==> src/rtl/twocomp_pkg.sv <==
// ---------------------------------------------------------------------------
// twocomp_pkg
//   Shared definitions for the bit-serial two's-complement negator.
//   - state_t      : FSM state encoding (ST_IDLE, ST_SHIFT, ST_DONE)
//   - is_most_neg  : true when the low w bits of v are 1 followed by zeros
//                    (the one value whose negation wraps onto itself)
// ---------------------------------------------------------------------------
package twocomp_pkg;

    typedef enum logic [1:0] {
        ST_IDLE  = 2'd0,
        ST_SHIFT = 2'd1,
        ST_DONE  = 2'd2
    } state_t;

    function automatic logic is_most_neg(input logic [31:0] v, input int unsigned w);
        logic [31:0] mask;
        mask = (32'd1 << w) - 32'd1;
        return (v & mask) == (32'd1 << (w - 1));
    endfunction

endpackage

==> src/rtl/twocomp_bit_cell.sv <==
// ---------------------------------------------------------------------------
// twocomp_bit_cell
//   One-bit datapath of the serial negator: copy bits until the first 1 has
//   gone past, invert every bit after that.
// Ports
//   clk       in   clock
//   rst       in   synchronous active-high reset
//   clr       in   clear seen_one (new operand loaded)
//   en        in   a bit is being processed this cycle
//   b         in   current operand bit (LSB first)
//   r         out  result bit for this cycle (combinational)
//   seen_one  out  registered flag: a 1 has already been processed
// ---------------------------------------------------------------------------
module twocomp_bit_cell (
    input  logic clk,
    input  logic rst,
    input  logic clr,
    input  logic en,
    input  logic b,
    output logic r,
    output logic seen_one
);

    // The first 1 is itself copied, because seen_one only rises after it.
    assign r = seen_one ? ~b : b;

    always_ff @(posedge clk) begin
        // NOTE: state registers use non-blocking assignment so every flop
        // samples pre-edge values, independent of block ordering.
        if (rst || clr) begin
            seen_one <= 1'b0;
        end else if (en) begin
            seen_one <= seen_one | b;
        end
    end

endmodule

==> src/rtl/twocomp_serial.sv <==
// ---------------------------------------------------------------------------
// twocomp_serial
//   Bit-serial two's-complement negator. Accepts a W-bit operand over a
//   valid/ready handshake, processes it LSB-first one bit per clock, and
//   presents -a_in mod 2^W in parallel over a second valid/ready handshake.
//   Operand accepted at edge k -> out_valid rises after edge k+W.
// Parameters
//   W          operand/result width (>= 2)
// Ports
//   clk        in   clock, rising edge
//   rst        in   synchronous active-high reset
//   in_valid   in   a_in holds a valid operand
//   in_ready   out  operand can be accepted this cycle (IDLE only)
//   a_in       in   W-bit operand
//   out_valid  out  s_out holds the result (DONE)
//   out_ready  in   consumer takes the result this cycle
//   s_out      out  W-bit result, stable while out_valid
//   busy       out  high while shifting
//   ovf        out  (only with TWOCOMP_SERIAL_OVF_EN) operand was the
//                   most-negative value; updated together with s_out
// Configuration
//   TWOCOMP_SERIAL_OVF_EN  adds the ovf port and its detection logic.
// ---------------------------------------------------------------------------
module twocomp_serial
    import twocomp_pkg::*;
#(
    parameter int W = 3
) (
    input  logic         clk,
    input  logic         rst,
    input  logic         in_valid,
    output logic         in_ready,
    input  logic [W-1:0] a_in,
    output logic         out_valid,
    input  logic         out_ready,
    output logic [W-1:0] s_out,
    output logic         busy
`ifdef TWOCOMP_SERIAL_OVF_EN
    ,
    output logic         ovf
`endif
);

    localparam int CW = $clog2(W) + 1;
    localparam logic [CW-1:0] CNT_LAST = CW'(W - 1);

    state_t          state;
    logic [W-1:0]    sr;       // operand, shifted right one bit per cycle
    logic [W-2:0]    res;      // result bits collected so far, MSB-aligned
    logic [CW-1:0]   cnt;
    logic            accept;
    logic            shifting;
    logic            r;
    logic            seen_one;

`ifdef TWOCOMP_SERIAL_OVF_EN
    logic            ovf_pend;
`endif

    assign accept   = (state == ST_IDLE) && in_valid && in_ready;
    assign shifting = (state == ST_SHIFT);

    twocomp_bit_cell u_cell (
        .clk      (clk),
        .rst      (rst),
        .clr      (accept),
        .en       (shifting),
        .b        (sr[0]),
        .r        (r),
        .seen_one (seen_one)
    );

    always_ff @(posedge clk) begin
        if (rst) begin
            state     <= ST_IDLE;
            sr        <= '0;
            res       <= '0;
            cnt       <= '0;
            s_out     <= '0;
            in_ready  <= 1'b1;
            out_valid <= 1'b0;
            busy      <= 1'b0;
`ifdef TWOCOMP_SERIAL_OVF_EN
            ovf_pend  <= 1'b0;
            ovf       <= 1'b0;
`endif
        end else begin
            case (state)
                ST_IDLE: begin
                    if (accept) begin
                        sr       <= a_in;
                        res      <= '0;
                        cnt      <= '0;
                        in_ready <= 1'b0;
                        busy     <= 1'b1;
                        state    <= ST_SHIFT;
`ifdef TWOCOMP_SERIAL_OVF_EN
                        ovf_pend <= is_most_neg(32'(a_in), W);
`endif
                    end
                end

                ST_SHIFT: begin
                    sr  <= sr >> 1;
                    // Keep the top W-1 bits of {r, res} shifted right; the
                    // full word is only assembled when it goes to s_out.
                    res <= (W-1)'({r, res} >> 1);
                    cnt <= cnt + CW'(1);
                    if (cnt == CNT_LAST) begin
                        s_out     <= {r, res};
                        out_valid <= 1'b1;
                        busy      <= 1'b0;
                        state     <= ST_DONE;
`ifdef TWOCOMP_SERIAL_OVF_EN
                        ovf       <= ovf_pend;
`endif
                    end
                end

                ST_DONE: begin
                    // s_out is untouched here, so it holds under backpressure.
                    if (out_ready) begin
                        out_valid <= 1'b0;
                        in_ready  <= 1'b1;
                        state     <= ST_IDLE;
                    end
                end

                default: begin
                    state     <= ST_IDLE;
                    in_ready  <= 1'b1;
                    out_valid <= 1'b0;
                    busy      <= 1'b0;
                end
            endcase
        end
    end

endmodule

==> config.mk <==
export PLATFORM = ihp-sg13g2
export DESIGN_NAME = twocomp_serial
export DESIGN_NICKNAME = d
export VERILOG_FILES = /design/src/rtl/twocomp_pkg.sv /design/src/rtl/twocomp_bit_cell.sv /design/src/rtl/twocomp_serial.sv
export SDC_FILE = /design/constraint.sdc
export NUM_CORES = 1
export LEC_CHECK = 0
export BUFFER_PORTS_ARGS = -buffer_cell sg13g2_buf_2
export CAP_MARGIN = 15
export CORE_AREA = 20 20 83 86
export DETAILED_ROUTE_END_ITERATION = 8
export DIE_AREA = 0 0 103 106
export GPL_TIMING_DRIVEN = 1
export SYNTH_ARGS = -nofsm -noshare
export SYNTH_HDL_FRONTEND = slang
export SYNTH_HIERARCHICAL = 1
export SYNTH_SLANG_ARGS = --single-unit
==> constraint.sdc <==
create_clock -name clk -period 2 [get_ports clk]
set_input_delay 0.2 -clock clk [delete_from_list [all_inputs] [get_ports clk]]
set_output_delay 0.2 -clock clk [all_outputs]
set_load 0.03 [all_outputs]
==> key figures, run 1 <==
Clock tree
  – Clock latency on the worst-skew pair: 0.19 ns
  – CTS tree: built
  – # Post-CTS Setup Buffers: 0
  – CTS Buffer Depth: 2
  – Clock Pin Slew Worst Setup and Hold Paths: 0.06 ns
  – Root buffer cell: buf_2
  – CTS buffer count: 5
  – Hold Buf Count CTS: 0
  – H-tree depth: 2
  – Number of gates resized after CTS: 0
  – Clock Sink Count: 17

Placement
  – DP Area: 0.00179 mm²
  – Placed cells: 121
  – Final HPWL from detailed placement: 2060 µm
  – Routability Congestion: 0.478
  – Port Buffers: 12

Timing
  – Fin. Hold Viols: 0
  – Setup repair after global routing missed its margin: false
  – Slew @ Worst Pin: 0.321 ns
  – Clock Skews: 0.00571 ns
  – Max-slew headroom: 0.872
  – Final setup violation count: 0
  – Minimum clock period: 1.06 ns
  – Max Freq: 0.945 GHz
  – Slew Limit Fails: 0
  – Max-fanout violation count: 0
  – Sum Neg Setup Slack: 0 ns
  – Crit share post-route: 0.529

Routing
  – Routed length on Metal3: 1290 µm
  – Drt total wl: 2660 µm
  – Via count: 729
  – Vias/cell: 5.65
  – Drt wl/cell: 20.6 µm
  – Post-route ant nets: 0
  – Wl on Metal2: 1330 µm
  – Drt pass-1 iters: 4
  – Violation count after the first detailed-route iteration: 36
  – Residual DRC count: 0
  – Metal4 Wirelength: 30 µm

Floorplanning
  – Row count: 16
  – Die ar.: 0.0109 mm²
  – Core area: 0.00377 mm²
  – Die Ht: 106 µm
  – IO Pins: 13
  – Die X: 103 µm
  – Tap cells: 0
  – Starting Density: 0.414

Critical path
  – Crit path max fanout: 6
  – CP arrival: 1.13 ns
  – Reg2Reg Setup Slack: 0.94 ns
  – Worst EP required: 2.07 ns
  – Critical Path Sink Type: flip-flop
  – Reg2reg path depth: 4
  – Crit Path Class: reg2reg
  – Setup crit start kind: flip-flop

Final layout
  – Antenna fix cells: 0
  – Layout Cells excl Fill: 129
  – Area grow syn2layout: 18.3%
  – Nets: 135
  – Multi-input logic area: 624 µm²
  – Fraction of layout cells with a size suffix above 1: 0.163
  – Filler instances: 243
  – Final instance area: 0.00185 mm²
  – Register Area: 833 µm²

Pwr
  – VDD IR max: 2.11 mV
  – Leakage Power: 0.123 µW
  – P per Cell Area: 372 mW/mm²

Global route
  – Largest net degree at the start of global routing: 9
  – First-pass GRT wire length: 4360 µm
  – GR Util All Layers: 0.0379
  – Initial antenna violation count: 0
  – GR Overflow Total: 0
  – Number of global-route vias before repair: 759

Logic synthesis
  – Avg Inst Size Synth: 16.8 µm²
  – Distinct cell type count after synthesis: 24
  – Synth warnings: 4
  – Sequential element share of the synthesized area: 0.533
  – Synthesized flop and latch total: 17
  – Post-synthesis cell area: 0.00156 mm²
  – Synth Instances: 93

Min path
  – Hold Crit Depth: 3
  – Worst min path class: in2reg

Job
  – Maxcap violations: 0

Outcome
  – Outcome: finished clean
-- sequential cells by signal, summed over array words and instances (netlist names) --
| signal | cells |
|---|---|
| cnt | 3 |
| s_out | 3 |
| sr | 3 |
| res | 2 |
| state | 2 |
| busy | 1 |
| in_ready | 1 |
| out_valid | 1 |
| u_cell/seen_one | 1 |
-- per-layer routing --
metal,up-vias,track usage,share of wire
Metal3,8,0.0639,0.49
Metal5,-,0,0
Metal4,0,0,0.011
Metal2,340,0.0915,0.50
Metal1,381,-,-
-- power breakdown --
part | total, µW | internal (µW) | switching [µW]
Sequential | 488 | 478 | 10.1
Clock | 133 | 54.1 | 78.7
Combinational | 68.2 | 27.0 | 41.3
-- path summary, 6_finish.rpt --
path | from | end
worst min register to register | u_cell/seen_one | u_cell/seen_one
worst min-delay path | a_in[2] | sr[2]
worst max register to register | state[1] | s_out[0]
worst max-delay path | state[1] | s_out[0]
-- layout by cell type (no fill, tap or decap), types with 2 or more instances in the layout --
cell type / Yosys / routed
tiehi: 2 / 17
inv_1: 11 / 14
nand2_1: 6 / 6
o21ai_1: 8 / 8
a22oi_1: 2 / 2
buf_2: 0 / 17
and2_1: 2 / 2
nand3_1: 2 / 2
a221oi_1: 4 / 4
a21oi_1: 7 / 7
mux2_1: 5 / 5
nor2b_1: 7 / 7
nor2_1: 4 / 4
nand2b_1: 3 / 3
buf_1: 3 / 4
nand4_1: 2 / 2
dfrbpq_1: 17 / 17
-- Yosys cell counts, drive strengths merged --
cell | count | share of area
nand2b | 4 | 0.027
inv | 12 | 0.045
nand4 | 2 | 0.014
o21ai | 8 | 0.046
nor3 | 1 | 0.010
mux2 | 5 | 0.058
buf | 3 | 0.014
and2 | 2 | 0.012
a21oi | 8 | 0.050
a221oi | 4 | 0.037
nand2 | 6 | 0.028
tiehi | 2 | 0.0093
nand3b | 1 | 0.0081
a22oi | 2 | 0.014
xor2 | 1 | 0.0093
nand3 | 2 | 0.012
or4 | 1 | 0.0093
nor2b | 7 | 0.041
or2 | 1 | 0.0058
nor2 | 4 | 0.019
dfrbpq | 17 | 0.53
-- cell type report --
class | count | share of cell area
flip-flops and latches | 17 | 0.450
tie cells | 17 | 0.0667
inverters | 12 | 0.0382
clock buffers | 5 | 0.0245
repair buffers | 16 | 0.0745
multi-input cells | 59 | 0.337
clock inverters | 3 | 0.00882
-- through the flow --
| stage | setup WS (ns) | hold WS, ns | utilization | power, µW |
|---|---|---|---|---|
| 6_report | 0.942 | 0.177 | 0.490 | 689 |
| 5_1_grt | 0.867 | 0.149 | 0.490 | 720 |
| 4_1_cts | 0.942 | 0.170 | 0.490 | 695 |
| 3_5_place_dp | 0.966 | 0.300 | 0.474 | 562 |
| 3_3_place_gp | 0.946 | 0.292 | 0.474 | 561 |
| 2_1_floorplan | 1.07 | 0.256 | - | 541 |
-- worst max-delay path, stage by stage (launching register included) --
cell and delay, ns:
dfrbpq_1 0.21, nand2b_2 0.16, inv_4 0.06, nand4_1 0.30
mux2_1 0.20
-- logic make-up after synthesis --
group                  Yosys count  synth area share
AND/OR/NAND/NOR                 31             0.184
other                            2           0.00928
buffers and inverters           15            0.0592
flip-flops                      17             0.533
XOR/XNOR                         1           0.00928
multiplexers                     5            0.0580
AO/OA/AOI/OAI                   22             0.147
Power figures use the tool's default switching activity.
==> run 2, diff against run 1 <==
--- a/config.mk
+++ b/config.mk
@@ -5,6 +5,7 @@
 export SDC_FILE = /design/constraint.sdc
 export NUM_CORES = 1
 export LEC_CHECK = 0
+export ABC_AREA = 1
 export BUFFER_PORTS_ARGS = -buffer_cell sg13g2_buf_2
 export CAP_MARGIN = 15
 export CORE_AREA = 20 20 83 86
==> constraint.sdc (replaced) <==
create_clock -name clk -period 1 [get_ports clk]
set_input_delay 0.1 -clock clk [delete_from_list [all_inputs] [get_ports clk]]
set_output_delay 0.1 -clock clk [all_outputs]
set_load 0.03 [all_outputs]
==> run 2 against run 1 <==
Effect of this change:
- area after synthesis up 3.7%
- power rose by 100%
- die area stayed put
- via count fell by 2.3%
- clock power rose by 100%
- clock skew about the same
- largest cell class unchanged
- cell count rose by 13%
- core utilization up 1.1 points
- first-iteration DRC count grew 19%
- critical path depth is 2 higher
==> key figures, run 2 <==
Routing
  – Top Metal Used: Metal4
  – Routed length on Metal3: 1050 µm (-19%)
  – Wl on Metal2: 1450 µm (+8.6%)
  – Drt total wl: 2530 µm (-4.9%)
  – Via count: 712 (-2.3%)
  – Residual DRC count: 0 (unchanged)
  – Drt wl/cell: 17.3 µm (-16%)
  – Drt pass-1 iters: 4 (unchanged)
  – Metal4 Wirelength: 28 µm (-6.7%)
  – Violation count after the first detailed-route iteration: 43 (+19%)
  – Post-route ant nets: 0 (unchanged)
  – Vias/cell: 4.88 (-14%)

Logic synthesis
  – Synth warnings: 4 (unchanged)
  – Xor-xnor portion of the synthesized cell area: 0.00895 (-0.000333)
  – Compound-Gate Fraction of Synth Area: 0.0928 (-0.0544)
  – Mux cell area share after synthesis: 0 (-0.0580)
  – Avg Inst Size Synth: 14.7 µm² (-12%)
  – Simple-gate share of the synthesized area: 0.287 (+0.103)
  – Largest family of logic cells by synthesized area: simple AND/OR/NAND/NOR gates
  – Ranking of synthesized cells by area: dfrbpq_1 (51%), nand2_1 (10%), nor2_1 (5.8%)
  – Synth Instances: 110 (+18%)
  – Distinct cell type count after synthesis: 21 (-13%)
  – Cell taking the most area after synthesis: dfrbpq_1
  – Synthesized flop and latch total: 17 (unchanged)
  – Yosys top cell area share: 0.513 (-0.0191)
  – Main synth FF type: dfrbpq_1
  – Count leader, synth: nand2_1
  – Post-synthesis cell area: 0.00162 mm² (+3.7%)
  – Sequential element share of the synthesized area: 0.513 (-0.0191)
  – Commonest cells in the netlist: nand2_1 (23), dfrbpq_1 (17), inv_1 (13), nor2_1 (13), a21oi_1 (10)

Clock tree
  – Clock latency on the worst-skew pair: 0.19 ns (about the same)
  – H-tree depth: 2 (unchanged)
  – Clock Pin Slew Worst Setup and Hold Paths: 0.06 ns (about the same)
  – CTS buffer count: 5 (unchanged)
  – Clock Sink Count: 17 (unchanged)
  – # Post-CTS Setup Buffers: 0 (unchanged)
  – CTS Buffer Depth: 2 (unchanged)
  – Number of gates resized after CTS: 0 (unchanged)
  – Hold Buf Count CTS: 0 (unchanged)
  – Root buffer cell: buf_2
  – CTS tree: built

Final layout
  – Multi-input logic area: 631 µm² (+1.2%)
  – Register Area: 833 µm² (unchanged)
  – Antenna fix cells: 0 (unchanged)
  – Regs by FF count: cnt: 3 flops, s_out: 3 flops, sr: 3 flops
  – Area grow syn2layout: 16.6%
  – Nets: 152 (+13%)
  – Most frequent cells in the layout: nand2_1 (23), dfrbpq_1 (17), tiehi (17), buf_2 (17), inv_1 (16)
  – Fraction of layout cells with a size suffix above 1: 0.226 (+0.0632)
  – Leading cell type in the layout, fill and taps excluded: nand2_1
  – Filler instances: 231 (-4.9%)

Critical path
  – Crit path max fanout: 6 (unchanged)
  – RR Endpoint: s_out[2]
  – Reg2reg path depth: 6 (+2)
  – Slowest-stage cell, CP: dfrbpq_1
  – Largest stage delay, worst path: 0.26 ns (-0.04 ns)
  – Reg-to-reg critical path startpoint: state[0]
  – Crit. Startpoint: state[0]
  – Critical Path Sink Type: flip-flop
  – Critical path, cell by cell: inv_4, nor2_2, buf_1, nand3_1, nand2_1, nor2_1
  – Worst EP required: 1.08 ns (-0.99 ns)
  – CP arrival: 0.94 ns (-0.19 ns)
  – Setup crit start kind: flip-flop
  – Worst setup path endpoint: s_out[2]
  – Reg2Reg Setup Slack: 0.14 ns (-0.80 ns)
  – Crit Path Class: reg2reg

Pwr
  – Total Power: 1410 µW (+100%)
  – Switching Share: 0.200 (+0.0118)
  – NetSw: 282 µW (+120%)
  – Leakage Power: 0.123 µW (-0.21%)
  – P per Cell Area: 744 mW/mm² (+100%)
  – Reg power frac: 0.697 (-0.011)
  – VDD IR max: 6.47 mV (+210%)
  – Power Internal: 1120 µW (+100%)
  – Clock share of power: 0.190 (-0.003)
  – Combinational share of power: 0.113 (+0.014)

Floorplanning
  – Die ar.: 0.0109 mm² (unchanged)
  – Die X: 103 µm (unchanged)
  – IO Pins: 13 (unchanged)
  – Tap cells: 0 (unchanged)
  – Starting Density: 0.430 (+0.0154)
  – Die Ht: 106 µm (unchanged)
  – Core area: 0.00377 mm² (unchanged)
  – Row count: 16 (unchanged)

Global route
  – GR Util All Layers: 0.0384 (+0.000578)
  – Number of global-route vias before repair: 723 (-4.7%)
  – Largest net degree at the start of global routing: 9 (unchanged)
  – First-pass GRT wire length: 4360 µm (unchanged)
  – GR Overflow Total: 0 (unchanged)
  – Initial antenna violation count: 0 (unchanged)

Min path
  – Hold Crit Start: rst
  – Worst min path class: in2reg

Job
  – Maxcap violations: 0 (unchanged)

Timing
  – Setup repair after global routing missed its margin: false
  – Crit share post-route: 0.859 (+0.330)
  – Max-slew headroom: 0.903 (+0.0310)
  – Minimum clock period: 0.859 ns (-0.199 ns)
  – Max Freq: 1.16 GHz (+23%)
  – Fin. Hold Viols: 0 (unchanged)
  – Clock Skews: 0.00532 ns (-0.000387 ns)
  – Final setup violation count: 0 (unchanged)
  – Slew Limit Fails: 0 (unchanged)
  – Sum Neg Setup Slack: 0 ns (unchanged)
  – Max-fanout violation count: 0 (unchanged)
  – Slew @ Worst Pin: 0.243 ns (-0.0777 ns)

Placement
  – Final HPWL from detailed placement: 2000 µm (-3.0%)
  – Port Buffers: 12 (unchanged)
  – Routability Congestion: 0.494 (+3.4%)

Outcome
  – Outcome: finished clean
run 2: changes by cell type after synthesis, sizes merged, moves of 4 or more:
cell | before | now
nand2 | 6 | 29
mux2 | 5 | 0
inv | 12 | 17
nor2 | 4 | 16
a221oi | 4 | 0
nor2b | 7 | 1
run 2: kinds of logic (layout without fill, tap and decap cells):
group | Yosys count | after routing
DFF | 17 | 17
and+or+nand+nor | 55 | 55
other | 2 | 17
xor gates and xnor gates | 1 | 1
AOI/OAI and AO/OA | 16 | 16
buffers and inverters | 19 | 40
run 2: worst min path at each step:
stage,endpoint,slack (ns),depth (start not counted)
3_5_place_dp,s_out[0],0.28,2
6_report,sr[2],0.08,2
5_1_grt,sr[2],0.05,3
3_3_place_gp,out_valid,0.28,2
4_1_cts,sr[2],0.07,2
2_1_floorplan,res[0],0.15,1
run 2: power groups by stage:
stage	logic (µW)	clock network, µW	registers, µW
3_5_place_dp	159	0	996
4_1_cts	160	283	980
5_1_grt	184	317	981
2_1_floorplan	112	0	1000
3_3_place_gp	155	0	994
6_report	159	267	981
run 2: area by class of cell:
class,count,area share
inverter,17,0.0585
timing repair buffer,15,0.0691
sequential,17,0.441
clock buffer,5,0.0240
clock inverter,3,0.00864
multi-input combinational,72,0.334
tie,17,0.0653
run 2: stage by stage:
| step | setup slack (ns) | std cells | hold slack, ns | area [µm²] | util |
|---|---|---|---|---|---|
| floorplan | 0.252 | 125 | 0.153 | 1730 | - |
| global placement | 0.195 | 138 | 0.279 | 1830 | 0.485 |
| detailed placement | 0.161 | 138 | 0.279 | 1830 | 0.485 |
| CTS | 0.141 | 146 | 0.0707 | 1890 | 0.501 |
| global route | 0.0516 | 146 | 0.0521 | 1890 | 0.501 |
| finish | 0.141 | 146 | 0.0811 | 1890 | 0.501 |
run 2: worst max-delay path, delay by kind of cell, from the launching register on:
family | cells | cell delay [ns]
flops | 1 | 0.26
buf+inv | 2 | 0.21
simple gates | 4 | 0.27
run 2: metal layers:
metal	global-route usage	vias to the layer above
Metal1	-	402
Metal2	0.104	306
Metal3	0.0569	4
Metal4	0	0
Metal5	0	-
==> run 3, diff against run 2 <==
--- a/config.mk
+++ b/config.mk
@@ -5,7 +5,6 @@
 export SDC_FILE = /design/constraint.sdc
 export NUM_CORES = 1
 export LEC_CHECK = 0
-export ABC_AREA = 1
 export BUFFER_PORTS_ARGS = -buffer_cell sg13g2_buf_2
 export CAP_MARGIN = 15
 export CORE_AREA = 20 20 83 86
==> constraint.sdc (replaced) <==
create_clock -name clk -period 1 [get_ports clk]
set_input_delay 0.3 -clock clk [delete_from_list [all_inputs] [get_ports clk]]
set_output_delay 0.3 -clock clk [all_outputs]
set_load 0.03 [all_outputs]
==> run 3 against run 2 <==
Effect of this change:
- die area unchanged
- clock power about the same
- wire length up 3.6%
- non-clock buffer count up 5
- core utilization down 0.19 points
- critical path depth down 2
- cell count down 8.9%
- setup slack worse by 0.059 ns
- global-route usage about the same
- final area down 0.38%
- first-iteration DRC count down 42%
- sequential power down 0.5%
- critical path type unchanged
==> key figures, run 3 (same netlist as run 1, synthesis figures left out) <==
Outcome
  – Outcome: finished clean

Critical path
  – RR Endpoint: sr[1]
  – Slowest-stage cell, CP: dfrbpq_2
  – Crit path max fanout: 6 (unchanged)
  – Critical Path Sink Type: flip-flop
  – Setup crit start kind: flip-flop
  – Crit Path Class: reg2reg
  – Reg-to-reg critical path startpoint: state[1]
  – Largest stage delay, worst path: 0.22 ns (-0.04 ns)
  – Critical path, cell by cell: nand2b_2, buf_1, mux2_1, a221oi_1
  – Worst path top cell family by delay: flip-flops
  – CP arrival: 0.97 ns (+0.03 ns)
  – Worst EP required: 1.05 ns (-0.03 ns)
  – Reg2Reg Setup Slack: 0.08 ns (-0.06 ns)
  – Worst path bufs/invs: 1 (-1)
  – Reg2reg path depth: 4 (-2)

Global route
  – Initial antenna violation count: 0 (unchanged)
  – GR Util All Layers: 0.0381 (-0.000289)
  – GR Overflow Total: 0 (unchanged)
  – Largest net degree at the start of global routing: 9 (unchanged)
  – First-pass GRT wire length: 4320 µm (-0.83%)
  – Number of global-route vias before repair: 721 (-0.28%)

Final layout
  – Regs by FF count: cnt: 3 flops, s_out: 3 flops, sr: 3 flops
  – Layout Cells excl Fill: 133 (-8.9%)
  – Nets: 139 (-8.6%)
  – Antenna fix cells: 0 (unchanged)
  – Fraction of layout cells with a size suffix above 1: 0.173 (-0.0531)
  – Most frequent cells in the layout: buf_2 (18), tiehi (17), dfrbpq_1 (16), inv_1 (14), o21ai_1 (8)
  – Leading cell type in the layout, fill and taps excluded: buf_2
  – Area grow syn2layout: 20.4%

Pwr
  – P per Cell Area: 733 mW/mm² (-1.5%)
  – Reg power frac: 0.707 (+0.010)
  – VDD IR max: 4.32 mV (-33%)
  – Combinational share of power: 0.102 (-0.011)
  – Switching Share: 0.188 (-0.0127)
  – Clock share of power: 0.192 (+0.002)
  – Leakage Power: 0.123 µW (about the same)
  – Power Internal: 1120 µW (-0.29%)
  – NetSw: 259 µW (-8.1%)

Clock tree
  – Clock latency on the worst-skew pair: 0.19 ns (about the same)
  – Root buffer cell: buf_2
  – Hold Buf Count CTS: 0 (unchanged)
  – Clock Sink Count: 17 (unchanged)
  – CTS Buffer Depth: 2 (unchanged)
  – Number of gates resized after CTS: 0 (unchanged)
  – H-tree depth: 2 (unchanged)
  – # Post-CTS Setup Buffers: 0 (unchanged)
  – CTS buffer count: 5 (unchanged)
  – CTS tree: built
  – Clock Pin Slew Worst Setup and Hold Paths: 0.05 ns (about the same)

Floorplanning
  – Die ar.: 0.0109 mm² (unchanged)
  – Core area: 0.00377 mm² (unchanged)
  – Row count: 16 (unchanged)
  – Die X: 103 µm (unchanged)
  – Die Ht: 106 µm (unchanged)
  – IO Pins: 13 (unchanged)
  – Tap cells: 0 (unchanged)
  – Starting Density: 0.414 (-0.0154)

Routing
  – Drt pass-1 iters: 4 (unchanged)
  – Drt total wl: 2620 µm (+3.6%)
  – Wl on Metal2: 1290 µm (-11%)
  – Metal4 Wirelength: 59 µm (+110%)
  – Via count: 712 (unchanged)
  – Residual DRC count: 0 (unchanged)
  – Top Metal Used: Metal4
  – Routed length on Metal3: 1270 µm (+21%)
  – Drt wl/cell: 19.7 µm (+14%)
  – Vias/cell: 5.35 (+9.8%)
  – Post-route ant nets: 0 (unchanged)
  – Violation count after the first detailed-route iteration: 25 (-42%)

Min path
  – Worst min path class: in2reg
  – Hold Crit Start: a_in[2]
  – Worst Hold End: sr[2]
  – Hold Crit Depth: 3 (+1)

Placement
  – Final HPWL from detailed placement: 2040 µm (+1.8%)
  – Port Buffers: 12 (unchanged)
  – Routability Congestion: 0.478 (-3.2%)
  – Placed cells: 125 (-9.4%)

Timing
  – Max-fanout violation count: 0 (unchanged)
  – Max Freq: 1.09 GHz (-6.4%)
  – Clock Skews: 0.00629 ns (+0.000968 ns)
  – Max-slew headroom: 0.911 (+0.00816)
  – Slew Limit Fails: 0 (unchanged)
  – Setup repair after global routing missed its margin: true
  – Minimum clock period: 0.918 ns (+0.0589 ns)
  – Final setup violation count: 0 (unchanged)
  – Slew @ Worst Pin: 0.223 ns (-0.0205 ns)
  – Fin. Hold Viols: 0 (unchanged)
  – Hold slack final: 0.306 ns (+0.225 ns)
  – Crit share post-route: 0.918 (+0.0589)

Job
  – Maxcap violations: 0 (unchanged)
[run 3: power by group through the flow]
| stage | clock network (µW) | registers [µW] | logic, µW |
|---|---|---|---|
| 2_1_floorplan | 0 | 993 | 88.6 |
| 3_3_place_gp | 0 | 990 | 137 |
| 3_5_place_dp | 0 | 990 | 139 |
| 4_1_cts | 273 | 975 | 141 |
| 5_1_grt | 309 | 977 | 159 |
| 6_report | 265 | 976 | 140 |
[run 3: how the worst max path moves through the flow]
stage | startpoint | end | slack [ns] | cells after the start
final | state[1] | sr[1] | 0.08 | 4
after global routing | state[1] | state[0] | -0.006 | 4
after CTS | state[1] | sr[1] | 0.02 | 4
after detailed placement | in_valid | cnt[1] | 0.04 | 4
after global placement | in_valid | cnt[1] | 0.06 | 4
after floorplan | state[0] | s_out[2] | 0.07 | 4
[run 3: routing by layer]
| metal | up-vias | GRT usage |
|---|---|---|
| Metal5 | - | 0 |
| Metal4 | 0 | 0 |
| Metal3 | 20 | 0.0645 |
| Metal2 | 305 | 0.0920 |
| Metal1 | 387 | - |
[run 3: worst min-delay path, stage by stage]
cell	delay, ns
buf_2	0.06
nand3_1	0.04
a21oi_1	0.06
[run 3: layout make-up]
class,instances,area (µm²)
clock buffer,5,45.4
clock inverter,3,16.3
fill,231,1890
inverter,12,70.8
multi-input combinational,59,624
sequential,17,835
tie,17,123
timing repair buffer,20,169
[run 3: through the flow]
| stage | util | total power, µW | setup slack (ns) | TNS [ns] | area, µm² |
|---|---|---|---|---|---|
| 2_1_floorplan | - | 1080 | 0.0746 | 0 | 1670 |
| 3_3_place_gp | 0.482 | 1130 | 0.0558 | 0 | 1820 |
| 3_5_place_dp | 0.482 | 1130 | 0.0410 | 0 | 1820 |
| 4_1_cts | 0.498 | 1390 | 0.0228 | 0 | 1880 |
| 5_1_grt | 0.499 | 1450 | -0.00645 | -0.00645 | 1880 |
| 6_report | 0.499 | 1380 | 0.0824 | 0 | 1880 |
